File: src/rtl/regfile_stream_loader.sv
// -----------------------------------------------------------------------------
// regfile_stream_loader
//
// Byte-serial loader for a 32 x 32-bit register file. Bytes arrive over a
// valid/ready handshake and are packed MSB-first into 32-bit words. Each
// complete word is written to the next register, starting at a programmed base
// address and wrapping from 31 back to 0. A read port that is always active
// returns register contents two cycles after the address is presented.
//
// Ports
//   clk            rising-edge clock
//   reset          synchronous, active-high; clears FSM, counters and memory
//   start          begin a burst (looked at only while idle)
//   start_address  first register written by the burst
//   word_count     words in the burst (0..32; larger values are clamped to 32)
//   in_valid       in_byte carries a valid byte
//   in_byte        stream byte; the first byte of a word becomes bits [31:24]
//   in_ready       loader accepts a byte this cycle
//   busy           burst in progress (any state other than idle)
//   done           one-cycle pulse when the burst completes
//   words_written  words committed in the current or last burst
//   rd_address     read address
//   rd_data        read data, two-cycle latency
// -----------------------------------------------------------------------------
module regfile_stream_loader (
  input  logic        clk,
  input  logic        reset,
  input  logic        start,
  input  logic [4:0]  start_address,
  input  logic [5:0]  word_count,
  input  logic        in_valid,
  input  logic [7:0]  in_byte,
  output logic        in_ready,
  output logic        busy,
  output logic        done,
  output logic [5:0]  words_written,
  input  logic [4:0]  rd_address,
  output logic [31:0] rd_data
);

  typedef enum logic [1:0] {
    S_IDLE,
    S_LOAD,
    S_WRITE,
    S_DONE
  } state_t;

  state_t      state_q, state_d;
  logic [4:0]  addr_q, addr_d;
  logic [5:0]  remaining_q, remaining_d;
  logic [1:0]  byte_cnt_q, byte_cnt_d;
  logic [31:0] word_q, word_d;
  logic [5:0]  words_written_q, words_written_d;
  logic [31:0] rd_hold_q, rd_hold_d;
  logic [31:0] rd_data_q, rd_data_d;
  logic        wr_en;

  logic [31:0] mem_q [32];

  // Outputs are decoded straight from the registered state, so they are glitch
  // free and settle right after the clock edge.
  assign in_ready      = (state_q == S_LOAD);
  assign busy          = (state_q != S_IDLE);
  assign done          = (state_q == S_DONE);
  assign words_written = words_written_q;
  assign rd_data       = rd_data_q;

  always_comb begin
    // NOTE: every signal driven here gets a default first, so no path through
    // the case statement can leave one unassigned and infer a latch.
    state_d         = state_q;
    addr_d          = addr_q;
    remaining_d     = remaining_q;
    byte_cnt_d      = byte_cnt_q;
    word_d          = word_q;
    words_written_d = words_written_q;
    wr_en           = 1'b0;

    // The read pipeline samples the array before this cycle's write lands, so
    // a read of the address being written returns the old contents.
    rd_hold_d = mem_q[rd_address];
    rd_data_d = rd_hold_q;

    case (state_q)
      S_IDLE: begin
        if (start) begin
          words_written_d = '0;
          if (word_count == 6'd0) begin
            state_d = S_DONE;
          end else begin
            addr_d      = start_address;
            remaining_d = (word_count > 6'd32) ? 6'd32 : word_count;
            byte_cnt_d  = '0;
            state_d     = S_LOAD;
          end
        end
      end

      S_LOAD: begin
        if (in_valid) begin
          word_d     = {word_q[23:0], in_byte};
          byte_cnt_d = byte_cnt_q + 2'd1;
          if (byte_cnt_q == 2'd3) begin
            state_d = S_WRITE;
          end
        end
      end

      S_WRITE: begin
        wr_en           = 1'b1;
        addr_d          = addr_q + 5'd1;  // 5-bit add wraps 31 -> 0
        remaining_d     = remaining_q - 6'd1;
        words_written_d = words_written_q + 6'd1;
        byte_cnt_d      = '0;
        state_d         = (remaining_q == 6'd1) ? S_DONE : S_LOAD;
      end

      S_DONE: begin
        state_d = S_IDLE;
      end

      default: begin
        state_d = S_IDLE;
      end
    endcase
  end

  always_ff @(posedge clk) begin
    // NOTE: sequential state uses non-blocking assignments only, so every flop
    // sees the pre-edge value of every other flop regardless of statement order.
    if (reset) begin
      state_q         <= S_IDLE;
      addr_q          <= '0;
      remaining_q     <= '0;
      byte_cnt_q      <= '0;
      word_q          <= '0;
      words_written_q <= '0;
      rd_hold_q       <= '0;
      rd_data_q       <= '0;
      // NOTE: the register file must read as zero after reset, so it is built
      // from resettable flops rather than a RAM macro without a clear.
      for (int i = 0; i < 32; i++) begin
        mem_q[i] <= '0;
      end
    end else begin
      state_q         <= state_d;
      addr_q          <= addr_d;
      remaining_q     <= remaining_d;
      byte_cnt_q      <= byte_cnt_d;
      word_q          <= word_d;
      words_written_q <= words_written_d;
      rd_hold_q       <= rd_hold_d;
      rd_data_q       <= rd_data_d;
      if (wr_en) begin
        mem_q[addr_q] <= word_q;
      end
    end
  end

endmodule

File: config.mk
export PLATFORM = ihp-sg13g2
export DESIGN_NAME = regfile_stream_loader
export DESIGN_NICKNAME = d
export VERILOG_FILES = /design/src/rtl/regfile_stream_loader.sv
export SDC_FILE = /design/constraint.sdc
export NUM_CORES = 2
export LEC_CHECK = 0
export ABC_AREA = 1
export BUFFER_PORTS_ARGS = -buffer_cell sg13g2_buf_2
export CAP_MARGIN = 20
export CELL_PAD_IN_SITES_DETAIL_PLACEMENT = 0
export CELL_PAD_IN_SITES_GLOBAL_PLACEMENT = 1
export CORE_ASPECT_RATIO = 0.7
export CORE_MARGIN = 35
export CORE_UTILIZATION = 30
export CTS_CLUSTER_DIAMETER = 40
export DETAILED_ROUTE_END_ITERATION = 8
export GPL_TIMING_DRIVEN = 1
export PLACE_DENSITY = 0.65
export SYNTH_ARGS = -nofsm -noshare
export SYNTH_HDL_FRONTEND = slang
export SYNTH_SLANG_ARGS = --single-unit
File: constraint.sdc
create_clock -name clk -period 3.4 [get_ports clk]
set_input_delay 0.17 -clock clk [delete_from_list [all_inputs] [get_ports clk]]
set_output_delay 0.17 -clock clk [all_outputs]
set_load 0.02 [all_outputs]
=== Yosys cells after proc, flatten, opt, wreduce, memory -nomap -nowiden ===
Memories as Yosys holds them, arrays and structs flattened. A register that Yosys moved wholly into a read port is not among the register bits.
Index checks and enable logic that the tools add are counted.
W data, S select, Z words.

* RAM bits: 1,024
* Memories: 1
* Flip-flop bits (word level): 85
* Input bits: 28

{| class="wikitable"
|+ Memories
! memory !! words !! bits a word !! rd ports !! clocked after Yosys merged registers in !! write ports !! RTL line !! text
|-
| mem_q || 32 || 32 || 1 || 1 || 32 || 58 || <nowiki>logic [31:0] mem_q [32];</nowiki>
|}

* Reductions and logical operators: 11
* Magnitude comparators: 1
* $add $sub $neg: 4
* Equality and inequality tests: 9
* Multiplexer cells: 28

{| class="wikitable"
|+ Operators by type and width
! cell !! count
|-
| $mux W32 || 1
|-
| $reduce_or A32 Y1 || 1
|-
| $mux W6 || 4
|-
| $pmux W6 S2 || 2
|-
| $mux W2 || 8
|-
| $mux W5 || 3
|-
| $pmux W5 S2 || 1
|-
| $pmux W2 S4 || 1
|-
| $mux W1 || 7
|-
| $add A6 B1 Y6 const B || 1
|-
| $eq A2 B2 Y1 const B || 3
|-
| $eq A6 B1 Y1 const B || 1
|-
| $gt A6 B6 Y1 const B || 1
|-
| $logic_not A6 Y1 || 1
|-
| $ne A2 B2 Y1 const B || 3
|-
| $pmux W2 S3 || 1
|-
| $reduce_and A3 Y1 || 2
|-
| $sub A6 B1 Y6 const B || 1
|-
| $add A5 B1 Y5 const B || 1
|-
| $reduce_and A2 Y1 || 2
|-
| $reduce_and A4 Y1 || 1
|-
| $reduce_bool A2 Y1 || 2
|-
| $reduce_bool A3 Y1 || 1
|-
| $add A2 B1 Y2 const B || 1
|-
| other kinds (3) || 3
|}

=== Logic depth before layout (Yosys ltp) ===
* Depth after elaboration: 7
* Gate-level depth with buffers: 15
* Mapped depth without buffers: 10

=== Worst setup path before layout ===
OpenSTA, ideal clock, no wires.

* Kind: reg-to-reg
* From: reg state_q[1]
* To: mem mem_q[13][26]
* Stages on the path, launching flop included: 16
* Path slack: 2,165 ps
* Required time: 3,274 ps
* Arrival: 1,109 ps
* Path through: dfrbpq_1 -> buf_8 -> inv_4 -> nor2_2 -> inv_4 -> nor2_2 -> inv_2 -> nor3_2 -> buf_8 -> and2_1 -> buf_8 -> nor2_2 -> buf_8 -> buf_8 -> nand2_2 -> o21ai_1

{| class="wikitable"
|+ RTL lines
! element !! RTL line !! text
|-
| from (decl) || 48 || <nowiki>state_t state_q, state_d;</nowiki>
|-
| from (signal assigned) || 146 || <nowiki>state_q <= state_d;</nowiki>
|-
| to (decl) || 58 ||
|}

==> results.sh <==
export IMPL_drtIter0Drc=1805
export IMPL_internal_power_mw=31.7
export IMPL_fin_ws_ns=1.17
export IMPL_cp_max_fo=8
export IMPL_fin_crit_ns=2.23
export IMPL_area_growth_pct=21.1
export IMPL_ios=69
export IMPL_p_comb_share_pct=4.5
export IMPL_crit_chain="inv_1, nor3_2, and2_1, nor2_1, buf_2, buf_2, nand2_1, o21ai_1"
export IMPL_crit_type="flop to flop"
export IMPL_die_x_um=771
export IMPL_yosysTopAreaCell="dfrbpq_1"
export IMPL_route_antenna_remaining_nets=0
export IMPL_initial_core_util_pct=30.2
export IMPL_diodes=0
export IMPL_cts_tree="built"
export IMPL_crit_required_ns=3.70
export IMPL_min_delay_path_class="input pin to flop"
export IMPL_slew_viol_final=0
export IMPL_setup_viol=0
export IMPL_yosysMostFrequentCell="nand2_1"
export IMPL_antenna_found_initial=2
export IMPL_critical_path_slowest_cell="nor2_1"
export IMPL_metal3WireLength_um=139000
export IMPL_fanout_violations=1
export IMPL_violations="max-fanout violations"
export IMPL_syn_avg_cell_area_sq_um=15.8
export IMPL_numClockSinks=1141
export IMPL_grt_pass1_vias=49199
export IMPL_power_density_mw_per_mm2=308
export IMPL_worst_pin_slew_ns=0.877
export IMPL_htreeDepth=5
export IMPL_dpl_cell_count=7918
export IMPL_portBuffers=68
export IMPL_wl_metal4_um=3710
export IMPL_nets=8226
export IMPL_fin_cells=8353
export IMPL_status="finished, violations left"
export IMPL_stdcell_area_sq_mm=0.125
export IMPL_fin_util_pct=36.6
export IMPL_clk_latency_ns=0.46
export IMPL_die_area_sq_mm=0.433
export IMPL_worst_ep_arrival_time_ns=2.53
export IMPL_rows=129
export IMPL_wl_um=265000
export IMPL_fmax_ghz=0.448
export IMPL_fillCellCount=21934
export IMPL_grt_max_degree=17
export IMPL_ys_seq_elements=1141
export IMPL_switching_share_pct=17.7
export IMPL_peakVddDrop_mv=10.6
export IMPL_n_tap_cell=0
export IMPL_dp_hpwl_um=202000
export IMPL_cpPeakStageDelay_ns=0.66
export IMPL_synthCells=6520
export IMPL_drc=0
export IMPL_seq_area_frac_synth_pct=54.1
export IMPL_netlist_top_cells_count="1,738 x nand2_1, 1,141 x dfrbpq_1, 1,090 x o21ai_1"
export IMPL_core_area_sq_mm=0.342
export IMPL_ctsRootBufferMaster="buf_16"
export IMPL_path_buf_inv=3
export IMPL_synth_area_leaders="dfrbpq_1 54%, nand2_1 12%, o21ai_1 9.6%"
export IMPL_yosysWarnings=1
export IMPL_pre_cts_ws_ns=0.871
export IMPL_leakage_nw=14200
export IMPL_period_share_pct=65.6
export IMPL_drive_gt1_share_pct=8.06
export IMPL_clockBufferDepth=4
export IMPL_fin_tns_setup_ns=0
export IMPL_clkTransAtPathRegs_ns=0.02
export IMPL_wl_metal2_um=122000
export IMPL_skew_ns=0.0295
export IMPL_maxCapViolCount=0
export IMPL_cp_end_kind="flop"
export IMPL_drt_pass1_iter_count=6
export IMPL_clkPwrFrac_pct=47.8
export IMPL_placed_area_sq_mm=0.110
export IMPL_grt_pass1_wl_um=385000
export IMPL_die_h_um=561
export IMPL_seqPwrFrac_pct=47.7
export IMPL_syn_area_sq_mm=0.103
export IMPL_grt_ovfl_total=0
export IMPL_relSlewSlack_pct=65.0
export IMPL_wl_per_cell_um=31.7
export IMPL_cts_buffers=252
export IMPL_gp_congestion=0.470
export IMPL_cp_top_family="simple AND/OR/NAND/NOR gates"
export IMPL_path_common_cell="buf_2"
export IMPL_hold_viol=0
export IMPL_via_per_inst=5.58
export IMPL_grt_use_total_pct=7.67
export IMPL_synth_top_area_share_pct=54.1
export IMPL_rsz0062_at_grt="false"
export IMPL_startpoint_type="flop"
export IMPL_switchingPower_mw=6.80
export IMPL_vias=46645
export IMPL_synth_ff_type="dfrbpq_1"
export IMPL_ys_types=30
-- per-layer routing --
layer	GRT usage (%)	vias to the layer above	part of all wire [%]
Metal4	0.0462	6	1.4
Metal5	0.0108	-	0.068
Metal3	14.8	501	52
Metal1	-	24429	-
Metal2	15.9	21709	46
-- state kept, by name, summed over array words and instances, names as in the netlist --
name and flops:
words_written 6, rd_data 32, byte_cnt_q 2, mem_q 1024, word_q 32, rd_data_d 32, addr_q 5, state_q 2
remaining_q 6
-- path summary, 6_finish.rpt --
check	start	end	slack [ns]	cells after the start
setup / recovery	addr_q[2]	mem_q[22][27]	1.17	8
setup reg to reg	addr_q[2]	mem_q[22][27]	1.17	8
hold / removal	word_count[5]	remaining_q[5]	0.18	7
hold reg to reg	rd_data_d[31]	rd_data[31]	0.25	1
-- metrics by stage --
stage,power (mW),hold WS (ns)
finish,38.5,0.178
floorplan,19.6,0.246
global route,39.3,0.0796
detailed placement,20.2,0.248
CTS,38.5,0.0366
global placement,20.2,0.250
-- layout make-up --
class	instances	area, sq um	share of cell area, %
Clock buffer	316	13600	10.9
Clock inverter	93	693	0.554
Inverter	265	1520	1.22
Multi-Input combinational cell	4491	38000	30.4
Sequential cell	1141	55900	44.7
Tie cell	1141	8280	6.62
Timing Repair Buffer	906	7040	5.63
-- placed cells by master, fill, tap and decap left out, types with 171 or more instances in the layout --
cell type | netlist | routed
a21oi_1 | 171 | 171
buf_1 | 147 | 768
buf_16 | 4 | 283
dfrbpq_1 | 1141 | 1141
inv_1 | 241 | 279
nand2_1 | 1738 | 1738
nand2b_1 | 271 | 271
nand3_1 | 617 | 617
nor2_1 | 178 | 178
o21ai_1 | 1090 | 1090
tiehi | 1 | 1141
-- worst reg2reg max path, stage delays in order, from the launching register on --
cell and delay, ns:
dfrbpq_1 0.30, inv_1 0.25, nor3_2 0.13, and2_1 0.13, nor2_1 0.66, buf_2 0.32, buf_2 0.18, nand2_1 0.07
o21ai_1 0.05
-- logic make-up (layout without fill, tap and decap cells) --
| logic type | after synthesis | after routing | share of synthesized area [%] |
|---|---|---|---|
| AND/OR/NAND/NOR | 3224 | 3224 | 25.6 |
| AO/OA/AOI/OAI | 1266 | 1266 | 11.1 |
| XOR/XNOR | 1 | 1 | 0.0141 |
| other | 1 | 1141 | 0.00703 |
| flip-flops | 1141 | 1141 | 54.1 |
| buffers and inverters | 887 | 1580 | 9.10 |
-- power by group through the flow --
stage               Clock [mW]  Sequential, mW  Combinational [mW]
floorplan                    0            18.5                1.15
global placement             0            18.5                1.68
detailed placement           0            18.5                1.68
CTS                       18.4            18.4                1.71
global route              19.0            18.4                1.92
finish                    18.4            18.4                1.71
-- what timing repair did --
action | in CTS | in global routing
hold endpoints to repair | 23 | 0
hold buffers | 26 | 0
gates resized for setup | 0 | 0
setup buffers | 0 | 0
(Power assumes the default switching activity.)
